[config.mk]
export PLATFORM = asap7
export DESIGN_NAME = dmem_port_arbiter_flat
export DESIGN_NICKNAME = d
export VERILOG_FILES = /design/src/rtl/dmem_arb_pkg.sv /design/src/rtl/dmem_port_arbiter_if.sv /design/src/rtl/dmem_port_arbiter_sat_cnt4.sv /design/src/rtl/dmem_port_arbiter.sv /design/src/flat_wrapper.sv
export SDC_FILE = /design/constraint.sdc
export NUM_CORES = 1
export LEC_CHECK = 0
export ABC_CLOCK_PERIOD_IN_PS = 322
export BUFFER_PORTS_ARGS = -buffer_cell BUFx4_ASAP7_75t_R
export CAP_MARGIN = 30
export CELL_PAD_IN_SITES_DETAIL_PLACEMENT = 2
export CELL_PAD_IN_SITES_GLOBAL_PLACEMENT = 2
export CORE_AREA = 3 3 20.5 17.2
export CORNER = TC
export DETAILED_ROUTE_END_ITERATION = 10
export DIE_AREA = 0 0 23.5 20.2
export MAX_ROUTING_LAYER = M5
export PLACE_DENSITY = 0.85
export SLEW_MARGIN = 20
export SYNTH_ARGS = -nofsm -noshare
export SYNTH_HDL_FRONTEND = slang
export SYNTH_SLANG_ARGS = --single-unit
[constraint.sdc]
# times in ps, capacitances in fF
create_clock -name CLK -period 322 [get_ports CLK]
set_input_delay 64.4 -clock CLK [delete_from_list [all_inputs] [get_ports CLK]]
set_output_delay 64.4 -clock CLK [all_outputs]
set_load 2 [all_outputs]
[src/rtl/dmem_arb_pkg.sv]
// Shared types and port indices for the data-memory port arbiter.
package dmem_arb_pkg;
    typedef enum logic {ARB = 1'b0, LOCK1 = 1'b1} arb_state_t;
    localparam int PORT_CPU = 0;
    localparam int PORT_LDR = 1;
endpackage

[src/rtl/dmem_port_arbiter_if.sv]
// Bundle of both master ports plus the data-memory side of the arbiter.
interface dmem_port_arbiter_if #(
    parameter int ADDR_W = 32,
    parameter int DATA_W = 32
);
    logic              m0_req;
    logic              m0_we;
    logic [ADDR_W-1:0] m0_addr;
    logic [DATA_W-1:0] m0_wdata;
    logic              m0_gnt;
    logic [DATA_W-1:0] m0_rdata;
    logic              m0_rvalid;
    logic              m1_req;
    logic              m1_we;
    logic              m1_lock;
    logic [ADDR_W-1:0] m1_addr;
    logic [DATA_W-1:0] m1_wdata;
    logic              m1_gnt;
    logic [DATA_W-1:0] m1_rdata;
    logic              m1_rvalid;
    logic              mem_we;
    logic              mem_re;
    logic [ADDR_W-1:0] mem_addr;
    logic [DATA_W-1:0] mem_wdata;
    logic [DATA_W-1:0] mem_rdata;
    logic              cpu_stall;

    modport slave (
        input  m0_req, m0_we, m0_addr, m0_wdata,
        output m0_gnt, m0_rdata, m0_rvalid,
        input  m1_req, m1_we, m1_lock, m1_addr, m1_wdata,
        output m1_gnt, m1_rdata, m1_rvalid,
        output mem_we, mem_re, mem_addr, mem_wdata,
        input  mem_rdata,
        output cpu_stall
    );

    modport master (
        output m0_req, m0_we, m0_addr, m0_wdata,
        input  m0_gnt, m0_rdata, m0_rvalid,
        output m1_req, m1_we, m1_lock, m1_addr, m1_wdata,
        input  m1_gnt, m1_rdata, m1_rvalid,
        input  mem_we, mem_re, mem_addr, mem_wdata,
        output mem_rdata,
        input  cpu_stall
    );
endinterface

[src/rtl/dmem_port_arbiter_sat_cnt4.sv]
// 4-bit counter that stops at a limit; clear wins over increment.
module sat_cnt4 (
    input  logic       clk,
    input  logic       rst_n,
    input  logic       inc,
    input  logic       clr,
    input  logic [3:0] limit,
    output logic [3:0] cnt
);
    logic [3:0] cnt_reg;

    always_ff @(posedge clk or negedge rst_n) begin
        if (!rst_n)
            cnt_reg <= 4'd0;
        else if (clr)
            cnt_reg <= 4'd0;
        else if (inc && (cnt_reg != limit))
            cnt_reg <= cnt_reg + 4'd1;
    end

    assign cnt = cnt_reg;
endmodule

[src/rtl/dmem_port_arbiter.sv]
// Two-master arbiter for the data-memory port: CPU has priority, loader is
// protected by a starvation counter and may lock the port for bounded bursts.
module dmem_port_arbiter
    import dmem_arb_pkg::*;
#(
    parameter int MAX_WAIT  = 4,
    parameter int BURST_MAX = 8
) (
    input  logic CLK,
    input  logic rst_n,
    dmem_port_arbiter_if.slave bus
);
    localparam logic [3:0] WAIT_LIM  = 4'(MAX_WAIT);
    localparam logic [3:0] BURST_LIM = 4'(BURST_MAX);
    localparam logic [3:0] BURST_END = 4'(BURST_MAX - 1);

    arb_state_t state_reg, state_next;
    logic       slot_reg, slot_next;
    logic [1:0] gnt;
    logic [3:0] wait_cnt, burst_cnt;
    logic       burst_inc, burst_clr, burst_last;
    logic       m0_rd_acc, m1_rd_acc;

    // Grants are combinational and forced low while reset is asserted.
    always_comb begin
        gnt = 2'b00;
        if (rst_n) begin
            if (state_reg == LOCK1)
                gnt[PORT_LDR] = bus.m1_req;
            else if (slot_reg && bus.m0_req)
                gnt[PORT_CPU] = 1'b1;
            else if (bus.m0_req && bus.m1_req) begin
                if (wait_cnt == WAIT_LIM)
                    gnt[PORT_LDR] = 1'b1;
                else
                    gnt[PORT_CPU] = 1'b1;
            end else begin
                gnt[PORT_CPU] = bus.m0_req;
                gnt[PORT_LDR] = bus.m1_req;
            end
        end
    end

    // The beat that brings the burst to BURST_MAX ends it and books a CPU slot.
    assign burst_last = gnt[PORT_LDR] && bus.m1_lock && (burst_cnt == BURST_END);

    always_comb begin
        state_next = state_reg;
        slot_next  = 1'b0;
        burst_inc  = 1'b0;
        burst_clr  = 1'b0;
        case (state_reg)
            ARB: begin
                if (gnt[PORT_LDR] && bus.m1_lock) begin
                    if (burst_last)
                        slot_next = 1'b1;
                    else begin
                        state_next = LOCK1;
                        burst_inc  = 1'b1;
                    end
                end
            end
            LOCK1: begin
                if (!bus.m1_req || !bus.m1_lock || burst_last) begin
                    state_next = ARB;
                    burst_clr  = 1'b1;
                    slot_next  = burst_last;
                end else
                    burst_inc = 1'b1;
            end
            default: state_next = ARB;
        endcase
    end

    sat_cnt4 u_wait_cnt (
        .clk   (CLK),
        .rst_n (rst_n),
        .inc   (bus.m1_req && !gnt[PORT_LDR]),
        .clr   (gnt[PORT_LDR] || !bus.m1_req),
        .limit (WAIT_LIM),
        .cnt   (wait_cnt)
    );

    sat_cnt4 u_burst_cnt (
        .clk   (CLK),
        .rst_n (rst_n),
        .inc   (burst_inc),
        .clr   (burst_clr),
        .limit (BURST_LIM),
        .cnt   (burst_cnt)
    );

    assign m0_rd_acc = gnt[PORT_CPU] && !bus.m0_we;
    assign m1_rd_acc = gnt[PORT_LDR] && !bus.m1_we;

    always_ff @(posedge CLK or negedge rst_n) begin
        if (!rst_n) begin
            state_reg     <= ARB;
            slot_reg      <= 1'b0;
            bus.m0_rdata  <= '0;
            bus.m0_rvalid <= 1'b0;
            bus.m1_rdata  <= '0;
            bus.m1_rvalid <= 1'b0;
        end else begin
            state_reg     <= state_next;
            slot_reg      <= slot_next;
            bus.m0_rvalid <= m0_rd_acc;
            bus.m1_rvalid <= m1_rd_acc;
            if (m0_rd_acc)
                bus.m0_rdata <= bus.mem_rdata;
            if (m1_rd_acc)
                bus.m1_rdata <= bus.mem_rdata;
        end
    end

    assign bus.m0_gnt    = gnt[PORT_CPU];
    assign bus.m1_gnt    = gnt[PORT_LDR];
    assign bus.mem_we    = (gnt[PORT_CPU] && bus.m0_we) || (gnt[PORT_LDR] && bus.m1_we);
    assign bus.mem_re    = m0_rd_acc || m1_rd_acc;
    assign bus.mem_addr  = gnt[PORT_LDR] ? bus.m1_addr  : (gnt[PORT_CPU] ? bus.m0_addr  : '0);
    assign bus.mem_wdata = gnt[PORT_LDR] ? bus.m1_wdata : (gnt[PORT_CPU] ? bus.m0_wdata : '0);
    assign bus.cpu_stall = rst_n && bus.m0_req && !gnt[PORT_CPU];
endmodule

[src/flat_wrapper.sv]
// flat-port wrapper written by rule: the top's interface ports become plain ports
module dmem_port_arbiter_flat import dmem_arb_pkg::*;
#(
    parameter int MAX_WAIT  = 4,
    parameter int BURST_MAX = 8
)
  (CLK, rst_n, bus_m0_req, bus_m0_we, bus_m0_addr, bus_m0_wdata, bus_m0_gnt, bus_m0_rdata, bus_m0_rvalid, bus_m1_req, bus_m1_we, bus_m1_lock, bus_m1_addr, bus_m1_wdata, bus_m1_gnt, bus_m1_rdata, bus_m1_rvalid, bus_mem_we, bus_mem_re, bus_mem_addr, bus_mem_wdata, bus_mem_rdata, bus_cpu_stall);
  dmem_port_arbiter_if #(.ADDR_W(32), .DATA_W(32)) bus_i ();
  input  logic CLK;
  input  logic rst_n;
  input wire logic [$bits(bus_i.m0_req)-1:0] bus_m0_req;
  input wire logic [$bits(bus_i.m0_we)-1:0] bus_m0_we;
  input wire logic [$bits(bus_i.m0_addr)-1:0] bus_m0_addr;
  input wire logic [$bits(bus_i.m0_wdata)-1:0] bus_m0_wdata;
  output wire logic [$bits(bus_i.m0_gnt)-1:0] bus_m0_gnt;
  output wire logic [$bits(bus_i.m0_rdata)-1:0] bus_m0_rdata;
  output wire logic [$bits(bus_i.m0_rvalid)-1:0] bus_m0_rvalid;
  input wire logic [$bits(bus_i.m1_req)-1:0] bus_m1_req;
  input wire logic [$bits(bus_i.m1_we)-1:0] bus_m1_we;
  input wire logic [$bits(bus_i.m1_lock)-1:0] bus_m1_lock;
  input wire logic [$bits(bus_i.m1_addr)-1:0] bus_m1_addr;
  input wire logic [$bits(bus_i.m1_wdata)-1:0] bus_m1_wdata;
  output wire logic [$bits(bus_i.m1_gnt)-1:0] bus_m1_gnt;
  output wire logic [$bits(bus_i.m1_rdata)-1:0] bus_m1_rdata;
  output wire logic [$bits(bus_i.m1_rvalid)-1:0] bus_m1_rvalid;
  output wire logic [$bits(bus_i.mem_we)-1:0] bus_mem_we;
  output wire logic [$bits(bus_i.mem_re)-1:0] bus_mem_re;
  output wire logic [$bits(bus_i.mem_addr)-1:0] bus_mem_addr;
  output wire logic [$bits(bus_i.mem_wdata)-1:0] bus_mem_wdata;
  input wire logic [$bits(bus_i.mem_rdata)-1:0] bus_mem_rdata;
  output wire logic [$bits(bus_i.cpu_stall)-1:0] bus_cpu_stall;
  assign bus_i.m0_req = bus_m0_req;
  assign bus_i.m0_we = bus_m0_we;
  assign bus_i.m0_addr = bus_m0_addr;
  assign bus_i.m0_wdata = bus_m0_wdata;
  assign bus_m0_gnt = bus_i.m0_gnt;
  assign bus_m0_rdata = bus_i.m0_rdata;
  assign bus_m0_rvalid = bus_i.m0_rvalid;
  assign bus_i.m1_req = bus_m1_req;
  assign bus_i.m1_we = bus_m1_we;
  assign bus_i.m1_lock = bus_m1_lock;
  assign bus_i.m1_addr = bus_m1_addr;
  assign bus_i.m1_wdata = bus_m1_wdata;
  assign bus_m1_gnt = bus_i.m1_gnt;
  assign bus_m1_rdata = bus_i.m1_rdata;
  assign bus_m1_rvalid = bus_i.m1_rvalid;
  assign bus_mem_we = bus_i.mem_we;
  assign bus_mem_re = bus_i.mem_re;
  assign bus_mem_addr = bus_i.mem_addr;
  assign bus_mem_wdata = bus_i.mem_wdata;
  assign bus_i.mem_rdata = bus_mem_rdata;
  assign bus_cpu_stall = bus_i.cpu_stall;
  dmem_port_arbiter #(.MAX_WAIT(MAX_WAIT), .BURST_MAX(BURST_MAX)) u_core (.CLK(CLK), .rst_n(rst_n), .bus(bus_i));
endmodule
==> results of run 1 <==
==> stage by stage <==
| stage | area, sq um | setup slack, ps |
|---|---|---|
| after floorplan | 65.8 | 22.3 |
| after global placement | 97.5 | -1.31 |
| after detailed placement | 97.5 | -1.94 |
| after CTS | 101 | -54.0 |
| after global routing | 103 | -65.3 |
| final | 103 | -53.8 |
==> metal layers <==
layer	up-vias	global-route usage [%]	share of wire [%]
M4	258	4.03	8.9
M1	2254	-	-
M5	0	6.28	14
M7	-	-	0
M6	0	-	0
M2	3391	13.6	32
M3	424	15.0	45
==> placed cells by master (no fill, tap or decap), types with 2 or more instances in the layout <==
cell           n
AND3x1         4
BUFx3         21
OR3x1         36
OA21x2        33
AO31x2         2
BUFx4        241
AO21x2        11
BUFx2          2
TIEHIx1       76
DFFASRHQNx1   76
AO221x1        2
OR2x2          2
AND2x2         6
OA211x2        6
INVx4          4
XOR2x2         2
AND2x4         2
AOI21x1       33
INVx1         75
NOR2x1         3
BUFx12f        6
AO21x1        24
BUFx6f        29
BUFx4f        52
NAND2x1        2
AO32x1        65
==> Yosys cell counts, types with 6 or more instances <==
| library cell | n | area, sq um |
|---|---|---|
| DFFASRHQNx1 | 76 | 28.8 |
| INVx1 | 75 | 3.28 |
| AO32x1 | 66 | 7.70 |
| OR3x1 | 36 | 3.15 |
| AOI21x1 | 33 | 3.85 |
| OA21x2 | 33 | 3.37 |
| AO21x1 | 24 | 2.10 |
| BUFx2 | 23 | 1.68 |
| AO21x2 | 11 | 1.12 |
| BUFx6f | 11 | 1.60 |
| AND2x2 | 6 | 0.525 |
| OA211x2 | 6 | 0.700 |
==> cells by family after synthesis <==
| family | count (synthesis) | synth area share (%) |
|---|---|---|
| flops | 76 | 46.0 |
| compound gates | 179 | 31.8 |
| buf+inv | 118 | 12.9 |
| xor+xnor | 2 | 0.513 |
| other cells | 1 | 0.0699 |
| simple gates | 59 | 8.69 |
==> power breakdown <==
| group | total (W) | internal [W] | switching [W] |
|---|---|---|---|
| Sequential | 0.000451 | 0.000393 | 0.0000578 |
| Clock | 0.000177 | 0.0000712 | 0.000106 |
| Combinational | 0.000730 | 0.000411 | 0.000319 |
| Total | 0.00136 | 0.000876 | 0.000482 |
==> what timing repair did <==
action,CTS,global route
cloned,2,6
setup endpoints to repair,69,85
pin swaps,3,45
hold buffers,0,0
hold endpoints to repair,0,0
gates resized for setup,81,31
setup buffers,4,6
==> cell type report <==
| class | instances | share of cell area (%) |
|---|---|---|
| clock buffers | 11 | 1.13 |
| clock inverters | 5 | 0.424 |
| inverters | 76 | 3.26 |
| multi-input cells | 240 | 24.9 |
| flip-flops and latches | 76 | 27.9 |
| well taps | 102 | 2.88 |
| tie cells | 76 | 3.22 |
| repair buffers | 341 | 36.3 |
| repair inverters | 1 | 0.0565 |
==> critical path, cell delays in order, from the launching register on <==
cell and delay (ps):
DFFASRHQNx1 69, AND2x4 26, AO32x2 45, BUFx3 25
BUFx12f 20, AO32x1 35, BUFx4f 22
==> worst max-delay path by stage <==
| stage | start | end | depth (start not counted) |
|---|---|---|---|
| floorplan | u_core.u_wait_cnt.cnt[1] | bus_mem_addr[0] | 6 |
| global placement | rst_n | bus_mem_addr[14] | 6 |
| detailed placement | rst_n | bus_mem_addr[31] | 6 |
| CTS | u_core.u_wait_cnt.cnt[0] | bus_mem_re | 6 |
| global route | u_core.u_wait_cnt.cnt[3] | bus_mem_wdata[15] | 6 |
| finish | u_core.u_wait_cnt.cnt[3] | bus_mem_wdata[14] | 6 |
==> out/results.ini, run 1 <==
[finish]
fin_util_pct = 43.0
drive_gt1_share_pct = 51.5
synthToLayoutAreaGrowth_pct = 65.0
top_regs = u_core.bus.m0_rdata x32, u_core.bus.m1_rdata x32
multi_input_area_sq_um = 25.7
fillers = 1502
seqCellArea_sq_um = 28.8
n_antenna_cell = 0
layout.nets = 988
instances_no_fill = 928

[floorplan]
die_w_um = 23.5
rows = 51
coreArea_sq_um = 240
die-area_sq_um = 475
ios = 302
dieHeight_um = 20.2
initial_core_util_pct = 26.0

[route]
via_count = 6327
ant_nets = 0
wl_m4_um = 291
dr_wl_m3_mm = 1.47
routed_wl_mm = 3.28
drt-pass1-iter-count = 4
dr.first_iter.drc_count = 130
post_drt_wl_per_cell_um = 3.53
wl_m2_mm = 1.05
drc = 0
routed_via_density = 6.82

[timing]
max_slew_margin_pct = 44.0
fmax_mhz = 2660
fin_hold_ws_ps = 15.8
final-hold-violation-count = 0
rsz0062_at_grt = yes
maxSlewViolCount = 0
setup-tns-final_ps = -3332
period_share_pct = 117
skew_ps = 3.69
setup_viol = 69
timing.final.ws_setup_ps = -53.8
worst_pin_slew_ps = 179
fin_crit_ps = 376

[placement]
io_buffer_count = 301
routabilityCongestion = 0.624
place_inst = 896
dpl.hpwl_mm = 2.67

[global_route]
grt-ovfl-total = 0
grt_pass1_wl_mm = 4.43
grt_pass1_vias = 6229
grt_max_degree = 69
grtUsageTotal_pct = 10.2

[synthesis]
synth_cell_types = 31
ys_ff_latch = 76
synth-async-reset-ratio_pct = 100
syn-cell-area_sq_um = 62.6
syn_area_per_cell_sq_um = 0.144
ys_warn_count = 1
ys_seq_area_share_pct = 46.0
synth_ff_type = DFFASRHQNx1
synthCells = 435

[clock_tree]
clock_latency_ps = 65
cts-root-buf = BUFx4
cts_tree = done
cts_buffer_depth = 2
htreeDepth = 3
cts_buffers = 9
clk_pin_slew_ps = 24
clock-sinks = 76

[worst_setup_path]
endpoint_kind = primary output
cp_max_fo = 18
required_ps = 258
start_kind = register
reg2reg_slack_ps = 18
path_class = reg2out
r2r-start = u_core.u_wait_cnt.cnt[0]
r2r_cells = 6
worstReg2RegEnd = u_core.bus.m0_rdata[8]
crit_arrival_ps = 311

[run_status]
violations = negative setup slack
status = finished with violations

[pwr]
power_w = 0.00136
p_leak_nw = 90.4
power_density_nw_per_um2 = 13200
vdd_drop_max_uv = 2380

[min_path]
hp-class = in2async

[job]
max_cap_violations = 0

No activity file was read; power rests on OpenSTA's default activity.
==> inputs of run 2 (changes only) <==
CAP_MARGIN = 10   (was 30)
PLACE_DENSITY = unset   (was 0.85)
PLACE_DENSITY_LB_ADDON = 0.1   (was unset)
==> run 2 against run 1 <==
  * The run still ends with negative setup slack unresolved
  * Critical path type unchanged
  * Worst hold slack improved by 0.47 ps
  * Design area decreased by 1.3%
  * Clock power increased by 5%
  * Setup slack improved by 3.9 ps
  * Global-route usage increased by 0.12 points
==> out/results.ini, run 2 (synthesis gave the netlist of run 1 again) <==
[clock_tree]
cts-root-buf = BUFx4  ; unchanged
cts_buffers = 9  ; unchanged
cts_tree = done  ; unchanged
htreeDepth = 3  ; unchanged
holdBufCountCts = 0  ; unchanged
clock_latency_ps = 64  ; was 65 ps
clk_pin_slew_ps = 26  ; was 24 ps
cts_buffer_depth = 2  ; unchanged
clock-sinks = 76  ; unchanged

[floorplan]
ios = 302  ; unchanged
die_w_um = 23.5  ; unchanged
die-area_sq_um = 475  ; unchanged
rows = 51  ; unchanged
coreArea_sq_um = 240  ; unchanged
initial_core_util_pct = 26.0  ; unchanged
dieHeight_um = 20.2  ; unchanged

[timing]
fin_hold_ws_ps = 16.3  ; was 15.8 ps
maxSlewViolCount = 0  ; unchanged
final-hold-violation-count = 0  ; unchanged
rsz0062_at_grt = yes  ; unchanged
setup-tns-final_ps = -2863  ; was -3332 ps
fmax_mhz = 2690  ; was 2660 MHz
max_slew_margin_pct = 50.0  ; was 44.0%
timing.final.ws_setup_ps = -49.9  ; was -53.8 ps
worst_pin_slew_ps = 160  ; was 179 ps
fin_crit_ps = 372  ; was 376 ps
skew_ps = 3.69  ; about the same
setup_viol = 69  ; unchanged
period_share_pct = 115  ; was 117%

[global_route]
grt-ovfl-total = 0  ; unchanged
grt_pass1_wl_mm = 4.48  ; was 4.43 mm
grt_max_degree = 68  ; was 69
grt_pass1_vias = 6154  ; was 6229
grtUsageTotal_pct = 10.4  ; was 10.2%

[pwr]
power_density_nw_per_um2 = 13200  ; about the same
p_leak_nw = 88.3  ; was 90.4 nW
vdd_drop_max_uv = 2860  ; was 2380 uV

[route]
dr_wl_m3_mm = 1.54  ; was 1.47 mm
post_drt_wl_per_cell_um = 3.53  ; about the same
dr.first_iter.drc_count = 153  ; was 130
routed_via_density = 6.82  ; about the same
wl_m2_mm = 1.02  ; was 1.05 mm
drc = 0  ; unchanged
via_count = 6253  ; was 6327
drt-pass1-iter-count = 4  ; unchanged
routed_wl_mm = 3.24  ; was 3.28 mm
wl_m4_um = 277  ; was 291 um
ant_nets = 0  ; unchanged

[finish]
top_regs = u_core.bus.m0_rdata x32, u_core.bus.m1_rdata x32  ; unchanged
final_cell_mix = BUFx4, DFFASRHQNx1, TIEHIx1  ; unchanged
n_antenna_cell = 0  ; unchanged
layout.nets = 977  ; was 988
fillers = 1494  ; was 1502
drive_gt1_share_pct = 50.9  ; was 51.5%
synthToLayoutAreaGrowth_pct = 63.0  ; was 65.0%
mostFrequentLayoutCell = BUFx4  ; unchanged

[placement]
io_buffer_count = 301  ; unchanged
dpl.hpwl_mm = 2.71  ; was 2.67 mm
routabilityCongestion = 0.657  ; was 0.624

[run_status]
status = finished with violations  ; unchanged
violations = negative setup slack  ; unchanged

[worst_setup_path]
start_kind = register  ; unchanged
path_delay_family = flip-flops  ; was compound AO/OA/AOI/OAI gates
r2r_cells = 7  ; was 6
critical-path-max-stage-delay_ps = 76  ; was 69 ps
path_class = reg2out  ; unchanged
path_buf_inv = 2  ; was 3
endpoint_kind = primary output  ; unchanged
cp_max_fo = 34  ; was 18
crit_arrival_ps = 307  ; was 311 ps
required_ps = 258  ; about the same
crit_slowest_cell = DFFASRHQNx1  ; unchanged
worstSetupPathDepth = 5  ; was 6
crit_chain = NAND3x1 > AO31x2 > BUFx10 > AND3x1 > BUFx4  ; was AND2x4 > AO32x2 > BUFx3 > BUFx12f > AO32x1 > BUFx4f

[job]
max_cap_violations = 0  ; unchanged

[min_path]
hp-class = in2async  ; unchanged

## run 2: changes by cell type in the layout (fill, tap and decap cells not counted), moves of 2 or more
cell / change
BUFx10: +2
BUFx12f: -2
BUFx2: -2
BUFx3: -3
BUFx4: +2
BUFx4f: -3
BUFx6f: -4
## run 2: report_power, final
group          switching, W  total [W]  internal, W
Sequential        0.0000567   0.000450     0.000393
Combinational      0.000314   0.000714     0.000400
Clock              0.000111   0.000185    0.0000737
## run 2: repair_timing
item | in CTS | in global routing
cloned | 2 | 1
gates resized for setup | 74 | 29
setup endpoints to repair | 69 | 71
setup buffers | 4 | 1
pin swaps | 0 | 2
## run 2: through the flow
step	std cells	power, W	worst slack (ps)	util, %	instance area [sq um]
floorplan	510	0.000833	22.3	-	65.8
global placement	893	0.00115	2.51	40.5	97.2
detailed placement	893	0.00116	-1.03	40.5	97.2
CTS	915	0.00136	-48.4	42.1	101
global route	917	0.00141	-62.4	42.5	102
finish	917	0.00135	-49.9	42.5	102
## run 2: path summary, 6_finish.rpt
check	startpoint	slack, ps	end
worst max-delay path	u_core.state_reg	-50	bus_cpu_stall
worst min-delay path	rst_n	16	u_core.u_wait_cnt.cnt[0]
worst max register to register	u_core.state_reg	12	u_core.u_wait_cnt.cnt[0]
worst min register to register	u_core.bus.m0_rdata[10]	71	u_core.bus.m0_rdata[10]
max in group asynchronous	rst_n	161	u_core.bus.m1_rdata[16]
min in group CLK	bus_mem_rdata[13]	23	u_core.bus.m1_rdata[13]
## run 2: layer usage
| layer | share of wire, % | up-vias | track usage, % |
|---|---|---|---|
| M4 | 8.6 | 273 | 4.02 |
| M2 | 32 | 3325 | 13.5 |
| M3 | 48 | 423 | 16.6 |
| M7 | 0 | - | - |
| M5 | 12 | 0 | 4.87 |
| M6 | 0 | 0 | - |
| M1 | - | 2232 | - |
## run 2: layout make-up
class	count	area [sq um]	area share (%)
clock buffers	10	1.12	1.10
inverters	76	3.37	3.30
multi-input cells	240	25.7	25.2
clock inverters	6	0.569	0.558
tie cells	76	3.32	3.26
repair buffers	331	36.1	35.4
flip-flops and latches	76	28.8	28.3
well taps	102	2.97	2.92
==> inputs of run 3 (changes only) <==
BUFFER_PORTS_ARGS = -buffer_cell BUFx2_ASAP7_75t_R   (was -buffer_cell BUFx4_ASAP7_75t_R)
GPL_ROUTABILITY_DRIVEN = 0   (was unset)
==> run 3 against run 2 <==
  * Power shrank 7.3%
  * Utilization fell by 3.8 points
  * Setup slack better by 1.7 ps
  * The flow still finishes with violations (negative setup slack)
  * Maximum frequency rose by 0.47%
  * Clock-buffer cell count is 1 higher
  * Sequential power about the same
==> out/results.ini, run 3 (synthesis gave the netlist of run 1 again) <==
[worst_setup_path]
crit_slowest_cell = DFFASRHQNx1  ; unchanged
r2r-start = u_core.state_reg  ; unchanged
critical-path-max-stage-delay_ps = 68  ; was 76 ps
path_class = reg2out  ; unchanged
worstReg2RegEnd = u_core.bus.m1_rdata[10]  ; was u_core.u_wait_cnt.cnt[0]
endpoint_kind = primary output  ; unchanged
start_kind = register  ; unchanged
path_buf_inv = 2  ; unchanged
crit_arrival_ps = 306  ; was 307 ps
crit_chain = AND2x4 > AO32x2 > BUFx12f > AO32x1 > BUFx3  ; was NAND3x1 > AO31x2 > BUFx10 > AND3x1 > BUFx4
reg2reg_slack_ps = 18  ; was 12 ps
cp_max_fo = 35  ; was 34
r2r_cells = 6  ; was 7
required_ps = 258  ; about the same
path_delay_family = compound AO/OA/AOI/OAI gates  ; was flip-flops

[timing]
skew_ps = 4.58  ; was 3.69 ps
final-hold-violation-count = 0  ; unchanged
rsz0062_at_grt = yes  ; unchanged
worst_pin_slew_ps = 139  ; was 160 ps
timing.final.ws_setup_ps = -48.2  ; was -49.9 ps
setup-tns-final_ps = -2934  ; was -2863 ps
period_share_pct = 115  ; about the same
setup_viol = 69  ; unchanged
fin_crit_ps = 370  ; was 372 ps
fmax_mhz = 2700  ; was 2690 MHz
max_slew_margin_pct = 56.7  ; was 50.0%
fin_hold_ws_ps = 13.3  ; was 16.3 ps
maxSlewViolCount = 0  ; unchanged

[floorplan]
initial_core_util_pct = 26.0  ; unchanged
rows = 51  ; unchanged
die-area_sq_um = 475  ; unchanged
dieHeight_um = 20.2  ; unchanged
ios = 302  ; unchanged
coreArea_sq_um = 240  ; unchanged
die_w_um = 23.5  ; unchanged

[clock_tree]
cts_buffers = 9  ; unchanged
clock-sinks = 76  ; unchanged
clock_latency_ps = 65  ; was 64 ps
cts-root-buf = BUFx4  ; unchanged
cts_buffer_depth = 2  ; unchanged
holdBufCountCts = 0  ; unchanged
cts_tree = done  ; unchanged
htreeDepth = 3  ; unchanged
clk_pin_slew_ps = 25  ; was 26 ps

[pwr]
power_density_nw_per_um2 = 13500  ; was 13200 nW/um^2
p_leak_nw = 71.6  ; was 88.3 nW
power_w = 0.00125  ; was 0.00135 W
vdd_drop_max_uv = 2590  ; was 2860 uV

[route]
drt-pass1-iter-count = 4  ; unchanged
routed_via_density = 6.88  ; was 6.82
ant_nets = 0  ; unchanged
post_drt_wl_per_cell_um = 3.52  ; was 3.53 um
routed_wl_mm = 3.24  ; unchanged
dr.first_iter.drc_count = 153  ; unchanged
via_count = 6329  ; was 6253
drc = 0  ; unchanged

[finish]
mostFrequentLayoutCell = BUFx2  ; was BUFx4
final_cell_mix = BUFx2, BUFx3, DFFASRHQNx1, TIEHIx1, INVx1  ; was BUFx4, DFFASRHQNx1, TIEHIx1
synthToLayoutAreaGrowth_pct = 48.5  ; was 63.0%
layout.nets = 980  ; was 977
drive_gt1_share_pct = 51.0  ; was 50.9%
n_antenna_cell = 0  ; unchanged
fin_util_pct = 38.7  ; was 42.5%
top_regs = u_core.bus.m0_rdata x32, u_core.bus.m1_rdata x32  ; unchanged

[global_route]
grt_use_m3_pct = 16.3  ; was 16.6%
grt_pass1_wl_mm = 4.46  ; was 4.48 mm
grt_max_degree = 77  ; was 68
grtUsageTotal_pct = 10.2  ; was 10.4%
grt-ovfl-total = 0  ; unchanged
use_m2_pct = 13.3  ; was 13.5%
use_m4_pct = 3.35  ; was 4.02%
busiest_layer = M3  ; unchanged
grt_pass1_vias = 6230  ; was 6154

[placement]
io_buffer_count = 301  ; unchanged
dpl.hpwl_mm = 2.63  ; was 2.71 mm
dp_slack_ps = 0.233  ; was -1.03 ps

[run_status]
violations = negative setup slack  ; unchanged
status = finished with violations  ; unchanged

[job]
max_cap_violations = 0  ; unchanged

[min_path]
hp-class = in2async  ; unchanged

==> run 3: cell types whose count changed in the layout (fill, tap and decap cells not counted), sizes merged <==
| cell | previous run | this run |
|---|---|---|
| BUF | 341 | 345 |
| INV | 82 | 81 |
==> run 3: metal layers <==
layer	vias up	routed length, um	share of wire, %
M5	0	430	13
M6	0	0	0
M4	269	255	7.9
M2	3357	1020	31
M7	-	0	0
M1	2238	-	-
M3	465	1540	47
==> run 3: metrics by stage <==
stage	cells	area (sq um)
after floorplan	510	65.8
after global placement	893	88.4
after detailed placement	893	88.4
after CTS	917	92.4
after global routing	920	92.9
final	920	92.9
==> run 3: power breakdown <==
group	leakage [nW]	switching (W)	total (W)	internal, W
sequential	13.4	0.0000566	0.000450	0.000393
combinational	56.3	0.000309	0.000621	0.000312
clock	1.94	0.000105	0.000179	0.0000737
total	71.6	0.000471	0.00125	0.000779
==> run 3: what timing repair did <==
item	CTS	global route
gates cloned	2	2
gates resized for setup	77	13
setup buffers	6	2
pin swaps	0	1
hold endpoints to repair	0	0
endpoints found under the setup margin	69	69
==> run 3: area by class of cell <==
class | count | area, sq um
inverter | 76 | 3.37
multi-input combinational | 240 | 25.7
timing repair buffer | 334 | 27.1
fill | 1527 | 147
tie | 76 | 3.32
sequential | 76 | 28.8
clock buffer | 11 | 1.20
tap | 102 | 2.97
clock inverter | 5 | 0.423
==> run 3: worst max path at each step <==
stage	startpoint	end	slack, ps	depth (start not counted)
3_3_place_gp	rst_n	bus_mem_re	2	7
6_report	u_core.u_wait_cnt.cnt[3]	bus_mem_addr[16]	-48	5
5_1_grt	u_core.u_wait_cnt.cnt[3]	bus_mem_re	-58	6
3_5_place_dp	rst_n	bus_mem_re	0.2	7
4_1_cts	u_core.u_wait_cnt.cnt[3]	bus_mem_re	-46	6
2_1_floorplan	u_core.u_wait_cnt.cnt[1]	bus_mem_addr[0]	22	6
==> run 3: worst register-to-register path: stages, from the launching register on <==
cell	delay, ps
DFFASRHQNx1	76
NAND2x1	21
AO32x2	47
BUFx6f	28
AND2x4	20
BUFx3	45
AO21x2	51
